<file path="config.mk">
export PLATFORM = asap7
export DESIGN_NAME = fb_text_writer
export DESIGN_NICKNAME = d
export VERILOG_FILES = /design/src/rtl/fb_text_pkg.sv /design/src/rtl/fb_cell_addr.sv /design/src/rtl/fb_text_writer.sv
export SDC_FILE = /design/constraint.sdc
export NUM_CORES = 1
export LEC_CHECK = 0
export ABC_AREA = 1
export BUFFER_PORTS_ARGS = -buffer_cell BUFx2_ASAP7_75t_R
export CORE_ASPECT_RATIO = 0.5
export CORE_MARGIN = 1
export CORE_UTILIZATION = 54
export CORNER = BC
export DETAILED_ROUTE_END_ITERATION = 16
export MAX_ROUTING_LAYER = M5
export PLACE_DENSITY = 0.9
export SETUP_SLACK_MARGIN = 5.0
export SYNTH_ARGS = -nofsm -noshare
export SYNTH_HDL_FRONTEND = slang
export SYNTH_SLANG_ARGS = --single-unit
</file>
<file path="constraint.sdc">
# times in ps, capacitances in fF
create_clock -name clk -period 250 [get_ports clk]
set_input_delay 25 -clock clk [delete_from_list [all_inputs] [get_ports clk]]
set_output_delay 25 -clock clk [all_outputs]
set_load 2 [all_outputs]
</file>
<file path="src/rtl/fb_text_pkg.sv">
// Shared constants, state encoding and byte-merge helper for the text-mode
// frame-buffer writer (80x60 cells, two glyphs per 16-bit word).
package fb_text_pkg;

   localparam logic [15:0] FRAME_BUFFER_START = 16'h3000;
   localparam int          COLS               = 80;
   localparam int          ROWS               = 60;
   localparam int          WORDS_PER_ROW      = 40;
   localparam int          TOTAL_WORDS        = ROWS * WORDS_PER_ROW;
   localparam logic [7:0]  BLANK              = 8'h00;

   localparam logic [7:0]  CH_BS = 8'h08;
   localparam logic [7:0]  CH_LF = 8'h0A;
   localparam logic [7:0]  CH_FF = 8'h0C;
   localparam logic [7:0]  CH_CR = 8'h0D;

   typedef enum logic [2:0] {
      ST_IDLE     = 3'd0,
      ST_RD       = 3'd1,
      ST_WR       = 3'd2,
      ST_CLR_LINE = 3'd3,
      ST_CLR_ALL  = 3'd4
   } state_t;

   // Even columns live in the high byte, odd columns in the low byte.
   function automatic logic [15:0] merge_byte(input logic [15:0] word,
                                              input logic [7:0]  ch,
                                              input logic        low_sel);
      return low_sel ? {word[15:8], ch} : {ch, word[7:0]};
   endfunction

endpackage

</file>
<file path="src/rtl/fb_cell_addr.sv">
// Maps a (row, col) cell to its frame-buffer word address and byte lane.
// Pure combinational so the display reader can share the same mapping.
module fb_cell_addr #(
   parameter int                    ADDR_WIDTH         = 16,
   parameter logic [ADDR_WIDTH-1:0] FRAME_BUFFER_START = ADDR_WIDTH'(fb_text_pkg::FRAME_BUFFER_START)
) (
   input  logic [5:0]            i_row,
   input  logic [6:0]            i_col,
   output logic [ADDR_WIDTH-1:0] o_word_addr,
   output logic                  o_low_byte
);
   import fb_text_pkg::*;

   assign o_word_addr = FRAME_BUFFER_START
                      + ADDR_WIDTH'(i_row) * ADDR_WIDTH'(WORDS_PER_ROW)
                      + ADDR_WIDTH'(i_col[6:1]);
   assign o_low_byte  = i_col[0];

endmodule

</file>
<file path="src/rtl/fb_text_writer.sv">
// Character-stream front end for an 80x60 text frame buffer: read-modify-write
// of glyph cells, cursor handling for BS/LF/FF/CR, and line/screen clears.
//
// state       | meaning
// ------------+------------------------------------------------------------
// IDLE        | ready for a character; control codes are handled here
// RD          | cell word address presented, waiting for mem_out
// WR          | merged word written back, cursor advanced at end of cycle
// CLR_LINE    | blanking the 40 words of the row just wrapped into
// CLR_ALL     | blanking all 2400 words, cursor parked at (0,0)
module fb_text_writer #(
   parameter int                    ADDR_WIDTH         = 16,
   parameter logic [ADDR_WIDTH-1:0] FRAME_BUFFER_START = ADDR_WIDTH'(fb_text_pkg::FRAME_BUFFER_START),
   parameter logic [7:0]            BLANK              = fb_text_pkg::BLANK
) (
   input  logic                  clk,
   input  logic                  reset,
   input  logic [7:0]            char_data,
   input  logic                  char_valid,
   output logic                  char_ready,
   input  logic [15:0]           mem_out,
   output logic [ADDR_WIDTH-1:0] addr_out,
   output logic                  mem_wr_en,
   output logic [15:0]           mem_wr_data,
   output logic [6:0]            cursor_col,
   output logic [5:0]            cursor_row
);
   import fb_text_pkg::*;

   state_t                r_state;
   logic [7:0]            r_char;
   logic [11:0]           r_cnt;
   logic [ADDR_WIDTH-1:0] w_cell_addr;
   logic                  w_cell_low;
   logic                  w_last_col;
   logic                  w_last_row;

   fb_cell_addr #(
      .ADDR_WIDTH         (ADDR_WIDTH),
      .FRAME_BUFFER_START (FRAME_BUFFER_START)
   ) u_cell_addr (
      .i_row       (cursor_row),
      .i_col       (cursor_col),
      .o_word_addr (w_cell_addr),
      .o_low_byte  (w_cell_low)
   );

   assign w_last_col = (cursor_col == 7'(COLS - 1));
   assign w_last_row = (cursor_row == 6'(ROWS - 1));
   assign char_ready = (r_state == ST_IDLE);

   // A row wrap always lands on row 0, so a line clear starts at the buffer base.
   always_ff @(posedge clk) begin
      if (reset) begin
         r_state     <= ST_IDLE;
         r_char      <= 8'h00;
         r_cnt       <= 12'd0;
         addr_out    <= FRAME_BUFFER_START;
         mem_wr_en   <= 1'b0;
         mem_wr_data <= 16'h0000;
         cursor_col  <= 7'd0;
         cursor_row  <= 6'd0;
      end else begin
         case (r_state)
            ST_IDLE: begin
               mem_wr_en <= 1'b0;
               if (char_valid) begin
                  r_char <= char_data;
                  case (char_data)
                     CH_CR: cursor_col <= 7'd0;
                     CH_BS: begin
                        if (cursor_col != 7'd0)
                           cursor_col <= cursor_col - 7'd1;
                     end
                     CH_LF: begin
                        cursor_col <= 7'd0;
                        if (w_last_row) begin
                           cursor_row  <= 6'd0;
                           r_state     <= ST_CLR_LINE;
                           addr_out    <= FRAME_BUFFER_START;
                           mem_wr_en   <= 1'b1;
                           mem_wr_data <= {BLANK, BLANK};
                           r_cnt       <= 12'(WORDS_PER_ROW - 1);
                        end else begin
                           cursor_row <= cursor_row + 6'd1;
                        end
                     end
                     CH_FF: begin
                        cursor_col  <= 7'd0;
                        cursor_row  <= 6'd0;
                        r_state     <= ST_CLR_ALL;
                        addr_out    <= FRAME_BUFFER_START;
                        mem_wr_en   <= 1'b1;
                        mem_wr_data <= {BLANK, BLANK};
                        r_cnt       <= 12'(TOTAL_WORDS - 1);
                     end
                     default: begin
                        r_state  <= ST_RD;
                        addr_out <= w_cell_addr;
                     end
                  endcase
               end
            end

            ST_RD: begin
               r_state     <= ST_WR;
               mem_wr_en   <= 1'b1;
               mem_wr_data <= merge_byte(mem_out, r_char, w_cell_low);
            end

            ST_WR: begin
               r_state   <= ST_IDLE;
               mem_wr_en <= 1'b0;
               if (!w_last_col) begin
                  cursor_col <= cursor_col + 7'd1;
               end else begin
                  cursor_col <= 7'd0;
                  if (w_last_row) begin
                     cursor_row  <= 6'd0;
                     r_state     <= ST_CLR_LINE;
                     addr_out    <= FRAME_BUFFER_START;
                     mem_wr_en   <= 1'b1;
                     mem_wr_data <= {BLANK, BLANK};
                     r_cnt       <= 12'(WORDS_PER_ROW - 1);
                  end else begin
                     cursor_row <= cursor_row + 6'd1;
                  end
               end
            end

            ST_CLR_LINE, ST_CLR_ALL: begin
               if (r_cnt == 12'd0) begin
                  r_state   <= ST_IDLE;
                  mem_wr_en <= 1'b0;
               end else begin
                  r_cnt    <= r_cnt - 12'd1;
                  addr_out <= addr_out + ADDR_WIDTH'(1);
               end
            end

            default: begin
               r_state   <= ST_IDLE;
               mem_wr_en <= 1'b0;
            end
         endcase
      end
   end

endmodule

</file>
After elaboration in Yosys (flattened, before gate mapping). Cells that the tools add are included.

Logic and storage cells: 92. Memories: 0. RAM bits: 0. ROM bits: 0. Latch bits: 0. Flip-flop bits (word level): 69. Output and inout port bits: 47.

$add $sub $neg: 7. Reductions and logical operators: 16. Divide/modulo/power cells: 0. Mux-type cells: 41. Order comparisons: 0. $mul: 1. Bitwise gates (word level): 0. Shift-type cells: 0. Equality and inequality tests: 19.

Operators by type and width (number): 16-bit case mux with 3 select lines (3); 16-bit 2-to-1 mux (8); 12-bit 2-to-1 mux (4); 12-bit case mux with 3 select lines (1); 8-bit by 4-bit equality test with 1-bit output (second input constant) (4); 16-bit case mux with 2 select lines (1); 7-bit case mux with 2 select lines (2); 12-bit case mux with 2 select lines (1); 6-bit case mux with 2 select lines (2); 7-bit 2-to-1 mux (3); 6-bit 2-to-1 mux (3); 16-bit by 1-bit adder with 16-bit output (second input constant) (1); 16-bit by 6-bit adder with 16-bit output (1); 4-bit AND reduction (4); 14-bit by 12-bit adder with 15-bit output (first input constant) (1); 12-bit logical NOT (1); 3-bit case mux with 4 select lines (1); 12-bit by 1-bit subtractor with 12-bit output (second input constant) (1); 2-bit inequality test (second input constant) (5); 5-bit AND reduction (2); 6-bit by 3-bit multiplier with 9-bit output (second input constant) (1); 3-bit 2-to-1 mux (3); 3-bit case mux with 3 select lines (1); 7-bit by 1-bit adder with 7-bit output (second input constant) (1); 21 further kinds (29).

Longest topological paths before layout. Gate-level depths: netlist of the first run.

Depth after elaboration: 6. Depth in mapped cells: 11.

Cells and area by module. Synthesis of the first run repeated with hierarchy kept, for this count alone.

Cell total of the unflattened synthesis: 815. Area, all modules: 92.904 µm².

Modules (own cells, without submodules): fb_text_writer (seq. area each 20.120 µm², area each 86.561 µm², cells each 757, instances 1); fb_cell_addr (seq. area each 0.000 µm², area each 6.342 µm², cells each 58, instances 1).

Worst setup path before layout of the first run. OpenSTA, ideal clock, no wires.

Path type: register -> register. Start point: register cursor_row[2]. End point: register addr_out[8]. Path buffers: 1. Stages on the path, launching flop included: 11. Arrival time: 240.9 ps. Period minus slack after synthesis: 256.2 ps. Setup time: 15.3 ps. Path slack: -6.2 ps. Path through: DFFHQNx1 -> BUFx12f -> NOR2x1 -> AND2x2 -> FAx1 -> FAx1 -> NAND3x1 -> NAND2x1 -> OAI21x1 -> NOR2x1 -> NOR2x1.

Word-level cells in the longest chain between the ends: 6. Elaborated cells on any way between the ends: 9.

Ends and longest elaborated chain: start, declared (RTL line fb_text_writer.sv:26) `output logic [5:0] cursor_row`; start signal, assigned (RTL line fb_text_writer.sv:85) `cursor_row <= cursor_row + 6'd1;`; start signal, assigned (RTL line fb_text_writer.sv:126) `cursor_row <= cursor_row + 6'd1;`; 6-bit by 3-bit multiplier with 9-bit output (RTL line fb_cell_addr.sv:15) `+ ADDR_WIDTH'(i_row) * ADDR_WIDTH'(WORDS_PER_ROW)`; 14-bit by 12-bit adder with 15-bit output (RTL line fb_cell_addr.sv:15); 16-bit by 6-bit adder with 16-bit output (RTL line fb_cell_addr.sv:16) `+ ADDR_WIDTH'(i_col[6:1]);`; 16-bit case mux with 3 select lines (RTL line fb_text_writer.sv:69) `case (char_data)`; 16-bit 2-to-1 mux (RTL line fb_text_writer.sv:67) `if (char_valid) begin`; 16-bit case mux with 3 select lines (*) (RTL line fb_text_writer.sv:64) `case (r_state)`; end signal, assigned (RTL line fb_text_writer.sv:99) `addr_out <= w_cell_addr;`; end signal, assigned (RTL line fb_text_writer.sv:137) `addr_out <= addr_out + ADDR_WIDTH'(1);`; end, declared (RTL line fb_text_writer.sv:22) `output logic [ADDR_WIDTH-1:0] addr_out,`.

Mark *: on every way between the ends. The rest lies on a longest branch, timed or not. The select of a mux whose other input is x is not followed. A chain may end at the register's enable or synchronous reset.

Worst setup path in the final report of the first run.
Start point: register r_state[2]. End point: register r_cnt[10].

Word-level cells in the longest chain between the ends: 4. Elaborated cells on any way between the ends: 12.

Ends and longest elaborated chain: start, declared (RTL line fb_text_writer.sv:30) `state_t r_state;`; start signal, assigned (RTL line fb_text_writer.sv:55) `r_state <= ST_IDLE;`; start signal, assigned (RTL line fb_text_writer.sv:79) `r_state <= ST_CLR_LINE;`; start signal, assigned (RTL line fb_text_writer.sv:91) `r_state <= ST_CLR_ALL;`; 3-bit by 2-bit equality test with 1-bit output / 3-bit equality test (equally long branches) (RTL line fb_text_writer.sv:64); 2-bit OR reduction (RTL line fb_text_writer.sv:64); 2-bit inequality test (no line) / 3-bit nonzero test (equally long branches); 5-bit AND reduction (no line); end signal, assigned (RTL line fb_text_writer.sv:83) `r_cnt <= 12'(WORDS_PER_ROW - 1);`; end signal, assigned (RTL line fb_text_writer.sv:95) `r_cnt <= 12'(TOTAL_WORDS - 1);`; end signal, assigned (RTL line fb_text_writer.sv:124) `r_cnt <= 12'(WORDS_PER_ROW - 1);`; end, declared (RTL line fb_text_writer.sv:32) `logic [11:0] r_cnt;`.

Parallel ways exist; a longest one is shown, timed or not.

==> results of run 1 <==
-- path summary, 6_finish.rpt --
kind / start / to / slack, ps / depth (start not counted)
setup / recovery: r_state[2] / r_cnt[10] / 13 / 9
hold / removal: char_data[4] / r_char[4] / 9 / 3
hold reg to reg: addr_out[12] / addr_out[12] / 35 / 1
setup reg to reg: r_state[2] / r_cnt[10] / 13 / 9
-- flip-flops by register name, indices dropped and copies added (netlist names) --
| register | flops |
|---|---|
| cursor_row | 6 |
| mem_wr_data | 16 |
| cursor_col | 7 |
| r_char | 8 |
| addr_out | 16 |
| r_cnt | 12 |
| mem_wr_en | 1 |
| r_state | 3 |
-- critical path, stage by stage, from the launching register on --
cell,delay (ps)
DFFHQNx1,58
AOI21x1,18
INVx2,12
AND2x4,24
INVx2,28
NAND2x1,23
AO21x1,27
AOI21x1,11
NAND2x1,8
AOI21x1,10
-- synthesized netlist by cell type, drive strengths merged --
cell    count
OR2         2
OAI21      36
XNOR2       4
AND3       18
AND4        2
NAND2     133
INV        95
AOI22       3
NAND3      10
XOR2       21
AO32        1
AO21       63
OR5         1
NOR2       90
AND2       53
AO22        2
MAJ         2
AO31        1
AOI21      64
OAI22       1
BUF        36
DFFHQN     69
NOR3        3
OR3         4
OA211       8
FA          4
OA21       13
-- cell families (layout without fill, tap and decap cells) --
kind of cell / Yosys count / after routing / synth area share [%]
AO/OA/AOI/OAI: 192 / 192 / 24.41
XOR/XNOR: 25 / 25 / 4.745
adder cells (fa/ha/maj): 6 / 6 / 1.277
buffers and inverters: 131 / 219 / 9.731
flip-flops: 69 / 69 / 23.81
AND/OR/NAND/NOR: 316 / 316 / 36.02
-- final cells by class --
type | count | area [um^2] | share of cell area, %
Clock buffer | 10 | 1.152 | 1.239
Clock inverter | 6 | 0.5540 | 0.5962
Inverter | 95 | 4.505 | 4.848
Multi-Input combinational cell | 539 | 56.34 | 60.62
Sequential cell | 69 | 20.14 | 21.67
Tap cell | 64 | 1.866 | 2.008
Timing Repair Buffer | 108 | 8.384 | 9.021
-- timing repair --
item,CTS,global route
pin swaps,1,2
gates resized for setup,0,1
setup endpoints to repair,2,3
hold endpoints to repair,7,1
setup buffers,1,2
cloned,0,0
hold buffers,7,1
-- power by group through the flow --
stage | registers (mW) | logic [mW] | clock network [mW]
6_report | 0.500 | 0.484 | 0.310
5_1_grt | 0.501 | 0.503 | 0.323
3_3_place_gp | 0.515 | 0.474 | 0
2_1_floorplan | 0.510 | 0.424 | 0
3_5_place_dp | 0.516 | 0.479 | 0
4_1_cts | 0.499 | 0.483 | 0.310
-- layer usage --
metal  global-route usage (%)  up-vias  part of all wire (%)
M1                          -     2499                     -
M2                      22.97     3388                    39
M3                      18.90      371                    48
M4                      2.576       51                    10
M5                      2.333        0                   2.6
M6                          -        0                     0
M7                          -        -                     0
==> impl_metrics.csv, run 1 <==
group,metric,value,unit
run_status,outcome,"finished clean",
critical_path,path_max_fanout,12,
final_layout,n_antenna_cell,0,
clocking,path_clk_slew,21,ps
final_layout,area_delta_synth_final,9.972,%
timing,drv_slew,0,
floorplanning,initial_core_util,55.39,%
final_layout,final_util,60.91,%
timing,layout_min_cycle_time,237.0,ps
logic_synthesis,avgSynthCellArea,0.1144,um^2
clocking,root_buffer,"BUFx4",
routing,detail-route-antenna-nets,0,
final_layout,final_cell_mix,"NAND2x1, NOR2x1, INVx1, BUFx2, DFFHQNx1",
min_path,worstHoldPathType,"in -> reg",
timing,worst_slew_pin_slew,129.5,ps
logic_synthesis,synth.area.top_cells,"DFFHQNx1, NAND2x1, AOI21x1",
critical_path,required,286,ps
final_layout,design_area,92.93,um^2
routing,wl_m4,171,um
routing,detail_route.first_pass.iterations,4,
global_route,grt_use_total,12.52,%
pwr,pwr-share-comb,37.4,%
final_layout,drive_gt1_share,31.80,%
floorplanning,rows,32,
final_layout,stdcell_count,891,
floorplanning,ios,74,
timing,rsz0062_at_grt,"true",
pwr,seqPwrFrac,38.6,%
timing,finalHoldViolations,0,
routing,viasPerCell,7.081,
final_layout,final_common_cell,"NAND2x1",
pwr,p_total,1.293,mW
logic_synthesis,yosys_warnings,1,
global_route,grt.overflow.total,0,
final_layout,nFillCells,746,
placed_design,gp_congestion,0.6378,
placed_design,port-buffer-count,73,
pwr,power_density,13920,nW/um^2
global_route,grt_max_degree,36,
logic_synthesis,syn_inst,739,
pwr,p_sw,0.4935,mW
logic_synthesis,synth_seq_cells,69,
placed_design,dpl_worst_slack,-5.105,ps
timing,period_share,94.80,%
clocking,cts_made_buffers,9,
logic_synthesis,synth_cell_types,42,
routing,drt_iter0_drc,79,
pwr,intPower,0.7999,mW
placed_design,dp_cells,864,
logic_synthesis,yosysSeqAreaShare,23.81,%
routing,dr_total_vias,6309,
routing,m3_length,802,um
logic_synthesis,syn-cell-area,84.51,um^2
pwr,clkPwrFrac,24.0,%
pwr,p_leak,64.71,nW
timing,clock.fmax,4219,MHz
clocking,cts_buffer_depth,2,
global_route,grt_pass1_vias,5814,
critical_path,worstSetupPathType,"reg -> reg",
timing,setup_violations,0,
floorplanning,die_w,19.69,um
clocking,numClockSinks,69,
floorplanning,die_area,213.6,um^2
routing,routedWlPerCell,1.884,um
logic_synthesis,syn_nets,770,
clocking,htree_levels,3,
placed_design,place_hpwl,1.296,mm
critical_path,critPathCaptureType,"register",
run,maxCapViolCount,0,
placed_design,dpl-instance-area,90.32,um^2
clocking,clk_latency,48,ps
global_route,grt_first_pass_wirelength,2.729,mm
logic_synthesis,yosys.area.top_type_share,23.81,%
timing,setup_slack,12.99,ps
floorplanning,dieHeight,10.85,um
floorplanning,core_area,152.6,um^2
pwr,peakVddDrop,3.969,mV
critical_path,startpoint_type,"register",
final_layout,nNetsFinal,853,
clocking,cts_tree,"built",
logic_synthesis,yosys.area.top_type,"DFFHQNx1",
pwr,sw_frac_of_total,38.15,%
timing,finClkSkew,3.190,ps
timing,holdWs,8.897,ps
timing,finalSetupTns,0,ps
routing,drt_wl_total,1.679,mm
timing,slew_headroom,59.54,%
routing,drc_errors,0,
critical_path,crit_arrival,273,ps
routing,wl_m2,661,um
(Power assumes the default switching activity.)
==> run 2: changes to the inputs <==
--- a/config.mk
+++ b/config.mk
@@ -8,10 +8,10 @@
 export ABC_AREA = 1
-export BUFFER_PORTS_ARGS = -buffer_cell BUFx2_ASAP7_75t_R
 export CORE_ASPECT_RATIO = 0.5
 export CORE_MARGIN = 1
-export CORE_UTILIZATION = 54
+export CORE_UTILIZATION = 40
 export CORNER = BC
 export DETAILED_ROUTE_END_ITERATION = 16
+export DONT_BUFFER_PORTS = 1
 export MAX_ROUTING_LAYER = M5
-export PLACE_DENSITY = 0.9
+export PLACE_DENSITY = 0.7
 export SETUP_SLACK_MARGIN = 5.0
--- a/constraint.sdc
+++ b/constraint.sdc
@@ -4,2 +4,2 @@
 set_output_delay 25 -clock clk [all_outputs]
-set_load 2 [all_outputs]
+set_load 1 [all_outputs]
==> run 2 against run 1 <==
  * Die area grew 30%
  * Sequential share of layout area rose by 0.88 points
  * Clock-buffer cell count up 3
  * Maximum frequency hardly changed
  * Sequential power barely moved
  * Register-to-register slack is essentially flat
==> impl_metrics.csv, run 2 (same netlist as run 1, synthesis figures left out) <==
group,metric,value,unit
pwr,intPower,0.8644,mW
pwr,peakVddDrop,4.731,mV
routing,routedWlPerCell,2.055,um
final_layout,multi_input_area,56.28,um^2
clocking,path_clk_slew,19,ps
routing,wl_m2,712,um
timing,worst_slew_pin_slew,192.3,ps
pwr,p_sw,0.4647,mW
timing,finalSetupTns,0,ps
critical_path,startpoint_type,"register",
clocking,numClockSinks,69,
final_layout,final_cell_mix,"NAND2x1, NOR2x1, INVx1",
timing,slew_headroom,39.91,%
placed_design,port-buffer-count,0,
timing,drv_slew,0,
pwr,pwr-share-comb,34.0,%
final_layout,n_antenna_cell,0,
timing,period_share,94.83,%
floorplanning,core_area,205.0,um^2
global_route,grt.overflow.total,0,
floorplanning,die_area,276.9,um^2
timing,clock.fmax,4218,MHz
floorplanning,die_w,22.56,um
placed_design,place_hpwl,1.321,mm
final_layout,area_delta_synth_final,5.814,%
routing,wl_m4,204,um
critical_path,critPathCaptureType,"register",
final_layout,drive_gt1_share,26.60,%
final_layout,final_common_cell,"NAND2x1",
global_route,grt_use_total,10.08,%
final_layout,regArea,20.16,um^2
clocking,cts_made_buffers,9,
floorplanning,ios,74,
floorplanning,rows,37,
clocking,htree_levels,3,
run_status,outcome,"finished clean",
routing,detail-route-antenna-nets,0,
placed_design,gp_congestion,0.6093,
timing,setup_violations,0,
global_route,grt_max_degree,36,
placed_design,dp_cells,804,
routing,m3_length,762,um
final_layout,stdcell_count,841,
pwr,sw_frac_of_total,34.96,%
placed_design,dpl_worst_slack,-2.302,ps
run,maxCapViolCount,0,
routing,viasPerCell,7.106,
critical_path,crit_arrival,276,ps
min_path,worstHoldPathType,"in -> reg",
routing,drt_wl_total,1.728,mm
clocking,cts_tree,"built",
timing,finalHoldViolations,0,
timing,rsz0062_at_grt,"false",
critical_path,required,289,ps
clocking,clk_latency,49,ps
critical_path,worstSetupPathType,"reg -> reg",
floorplanning,dieHeight,12.28,um
floorplanning,initial_core_util,41.22,%
critical_path,rrSetupSlack,13,ps
clocking,root_buffer,"BUFx4",
final_layout,nNetsFinal,793,
final_layout,largest_registers,"addr_out x16, mem_wr_data x16, r_cnt x12",
timing,finClkSkew,3.396,ps
routing,drt_iter0_drc,137,
clocking,cts_buffer_depth,2,
routing,dr_total_vias,5976,
pwr,clkPwrFrac,28.5,%
global_route,grt_first_pass_wirelength,2.726,mm
final_layout,nFillCells,1041,
global_route,grt_pass1_vias,5413,
routing,drc_errors,0,
pwr,seqPwrFrac,37.5,%
pwr,p_leak,62.03,nW
final_layout,design_area,89.42,um^2
placed_design,dpl-instance-area,85.56,um^2
critical_path,path_max_fanout,3,
routing,detail_route.first_pass.iterations,4,
timing,setup_slack,12.93,ps
timing,layout_min_cycle_time,237.1,ps
pwr,power_density,14860,nW/um^2
-- run 2: cell count changes in the layout (fill, tap and decap cells not counted), moves of 2 or more --
| cell | change |
|---|---|
| BUFx2 | -64 |
| BUFx3 | +3 |
| INVx5 | -3 |
| DFFHQNx1 | -2 |
| DFFHQNx2 | +2 |
-- run 2: through the flow --
stage               utilization, %  hold slack (ps)  power [mW]
floorplan                        -            34.06      0.9253
global placement             41.74            22.89      0.9434
detailed placement           41.74            22.62      0.9463
CTS                          43.45            5.047       1.329
global route                 43.62            4.600       1.368
finish                       43.62            7.985       1.329
-- run 2: layout make-up --
class                      instances  share of cell area [%]
clock buffer                      13                   2.169
multi-input combinational        539                   62.94
inverter                          95                   5.038
sequential                        69                   22.55
tap                               74                   2.413
timing repair buffer              48                   4.614
clock inverter                     3                  0.2772
-- run 2: path summary, 6_finish.rpt --
kind	from	depth (start not counted)	endpoint
worst max-delay path	cursor_row[1]	9	addr_out[8]
worst min-delay path	char_data[7]	3	r_char[7]
worst max register to register	cursor_row[1]	9	addr_out[8]
worst min register to register	addr_out[12]	1	addr_out[12]
-- run 2: timing repair --
action                                 in CTS  in global routing
setup endpoints to repair                   2                  7
pin swaps                                   1                  1
setup buffers                               1                  3
hold buffers                               17                  0
endpoints found under the hold margin      43                  0
gates resized for setup                     0                  2
-- run 2: critical path, cell delays in order, from the launching register on --
cell and delay (ps):
DFFHQNx2 46, XOR2x2 30, AND2x4 15, FAx1 53
INVx1 20, NAND3x1 24, NAND2x1 10, OAI21x1 11
NOR2x1 9, NOR2x1 9
-- run 2: layer usage --
metal	share of wire (%)	vias up	GRT usage, %
M5	2.8	0	1.697
M7	0	-	-
M2	41	3224	18.22
M6	0	0	-
M3	44	322	14.45
M1	-	2379	-
M4	12	51	3.476
-- run 2: power by group through the flow --
stage / clock, mW / sequential (mW) / combinational, mW
6_report: 0.378 / 0.499 / 0.452
3_5_place_dp: 0 / 0.515 / 0.431
3_3_place_gp: 0 / 0.515 / 0.428
4_1_cts: 0.382 / 0.500 / 0.448
2_1_floorplan: 0 / 0.510 / 0.415
5_1_grt: 0.395 / 0.501 / 0.473
==> run 3: changes to the inputs <==
ABC_AREA = not set   (was 1)
CORE_UTILIZATION = 25   (was 40)
PLACE_DENSITY = 0.53   (was 0.7)
==> run 3 against run 2 <==
  * The run now ends with setup timing unresolved
  * Worst setup slack worse by 35 ps
  * Largest cell class unchanged
  * Synthesized cell count down 17%
  * Design area down 8.6%
  * Wire length up 11%
  * Non-clock buffer count up 21
  * Critical endpoint is now addr_out[9]
  * First-iteration DRC count down 15%
==> impl_metrics.csv, run 3 <==
group,metric,value,unit
clocking,htree_levels,3,
min_path,worstHoldPathType,"in -> reg",
routing,detail-route-antenna-nets,0,
timing,finClkSkew,3.134,ps
routing,dr_total_vias,5822,
routing,drt_iter0_drc,117,
pwr,power_density,22670,nW/um^2
critical_path,path_max_fanout,2,
run,maxCapViolCount,0,
timing,worst_slew_pin_slew,223.7,ps
final_layout,final_common_cell,"INVx1",
pwr,p_leak,55.03,nW
final_layout,area_delta_synth_final,10.10,%
logic_synthesis,syn_nets,646,
final_layout,final_cell_mix,"INVx1, DFFHQNx1, AO21x1",
placed_design,place_hpwl,1.403,mm
routing,routedWlPerCell,2.574,um
run_status,outcome,"finished, violations left",
global_route,grt_max_degree,39,
logic_synthesis,async_reset_ff_share,0,%
final_layout,drive_gt1_share,36.74,%
clocking,root_buffer,"BUFx8",
logic_synthesis,synth_cell_types,50,
routing,detail_route.first_pass.iterations,4,
critical_path,required,284,ps
floorplanning,dieHeight,14.18,um
placed_design,port-buffer-count,0,
logic_synthesis,syn-cell-area,74.20,um^2
critical_path,worstSetupPathType,"reg -> reg",
final_layout,nFillCells,1320,
timing,setup_violations,3,
timing,setup_slack,-22.08,ps
clocking,cts_buffer_depth,2,
logic_synthesis,synthFlopType,"DFFHQNx1",
clocking,path_clk_slew,14,ps
final_layout,largest_registers,"addr_out x16, mem_wr_data x16, r_cnt x12",
timing,clock.fmax,3675,MHz
logic_synthesis,synth.area.top_cells,"DFFHQNx1, AO21x1, OA21x2",
placed_design,dpl_worst_slack,-28.31,ps
placed_design,gp_congestion,0.5895,
timing,finalHoldViolations,0,
global_route,grt_first_pass_wirelength,2.903,mm
routing,viasPerCell,7.825,
timing,rsz0062_at_grt,"true",
global_route,grt_use_total,8.156,%
timing,slew_headroom,30.08,%
critical_path,rrSetupSlack,-22,ps
floorplanning,ios,74,
timing,layout_min_cycle_time,272.1,ps
timing,holdWs,3.325,ps
logic_synthesis,yosysSeqAreaShare,27.12,%
critical_path,startpoint_type,"register",
timing,drv_slew,0,
final_layout,nNetsFinal,682,
global_route,grt.overflow.total,0,
floorplanning,die_w,26.36,um
final_layout,design_area,81.69,um^2
final_layout,n_antenna_cell,0,
logic_synthesis,synth_most_common_cell,"INVx1",
final_layout,final_util,28.30,%
logic_synthesis,syn_inst,615,
floorplanning,rows,44,
clocking,clk_latency,43,ps
routing,drc_errors,0,
placed_design,dpl-instance-area,77.24,um^2
floorplanning,initial_core_util,25.70,%
logic_synthesis,yosys.area.top_type_share,27.12,%
pwr,peakVddDrop,4.431,mV
clocking,cts_tree,"built",
critical_path,crit_arrival,306,ps
clocking,numClockSinks,69,
critical_path,critPathCaptureType,"register",
logic_synthesis,synth_seq_cells,69,
logic_synthesis,yosys_warnings,1,
floorplanning,die_area,373.9,um^2
clocking,cts_made_buffers,9,
routing,drt_wl_total,1.915,mm
logic_synthesis,avgSynthCellArea,0.1206,um^2
run_status,violations,"setup timing",
global_route,grt_pass1_vias,5269,
timing,period_share,108.8,%
logic_synthesis,synthTopCellsByCount,"INVx1, DFFHQNx1, AO21x1",
logic_synthesis,yosys.area.top_type,"DFFHQNx1",
floorplanning,core_area,288.7,um^2
[run 3: area by class of cell]
cell class	instances	area (um^2)	share of cell area (%)
Multi-Input combinational cell	422	46.51	56.93
Sequential cell	69	20.12	24.63
Timing Repair Buffer	69	6.124	7.496
Inverter	80	3.558	4.355
Clock buffer	15	2.741	3.355
Tap cell	88	2.566	3.141
Clock inverter	1	0.07290	0.08924
[run 3: power breakdown]
part,switching (mW),total (mW),internal (mW)
Sequential,0.0516,0.579,0.527
Clock,0.171,0.462,0.291
Combinational,0.450,0.812,0.362
Total,0.673,1.85,1.18
[run 3: kinds of logic (layout without fill, tap and decap cells)]
kind of cell	after synthesis	after routing	synth area share, %
AO/OA/AOI/OAI	225	225	35.74
XOR/XNOR	14	14	3.026
adder cells (fa/ha/maj)	5	5	1.277
buffers and inverters	124	165	10.20
flip-flops	69	69	27.12
AND/OR/NAND/NOR	178	178	22.64
[run 3: critical path: stages (launching register included)]
cell,delay [ps]
DFFHQNx1,41
XNOR2x2,28
OR3x1,22
INVx2,9
FAx1,22
FAx1,23
XOR2x2,29
XNOR2x2,26
XOR2x2,24
AND4x2,25
AO221x2,16
[run 3: repair_timing]
action                     4_1_cts  5_1_grt
pin swaps                        2        4
setup endpoints to repair        4       19
setup buffers                    1        2
hold buffers                    18        0
gates resized for setup          0        1
hold endpoints to repair        45        0
[run 3: through the flow]
stage | TNS (ps) | power [mW] | cells
CTS | -38.71 | 1.849 | 742
global route | -64.29 | 1.910 | 744
finish | -34.16 | 1.852 | 744
global placement | -53.96 | 1.379 | 707
floorplan | -84.50 | 1.294 | 615
detailed placement | -54.65 | 1.380 | 707
[run 3: metal layers]
metal  routed length [um]  track usage (%)  vias up
M7                      0                -        -
M6                      0                -        0
M5                     95            2.278        0
M4                    133            1.983       79
M3                    936            12.97      292
M2                    750            13.21     3212
M1                      -                -     2239
[run 3: worst paths after layout]
check	from	end	cells after the start
max	cursor_row[1]	addr_out[9]	10
min reg2reg	mem_wr_data[9]	mem_wr_data[9]	2
max reg2reg	cursor_row[1]	addr_out[9]	10
min	char_data[3]	r_char[3]	2
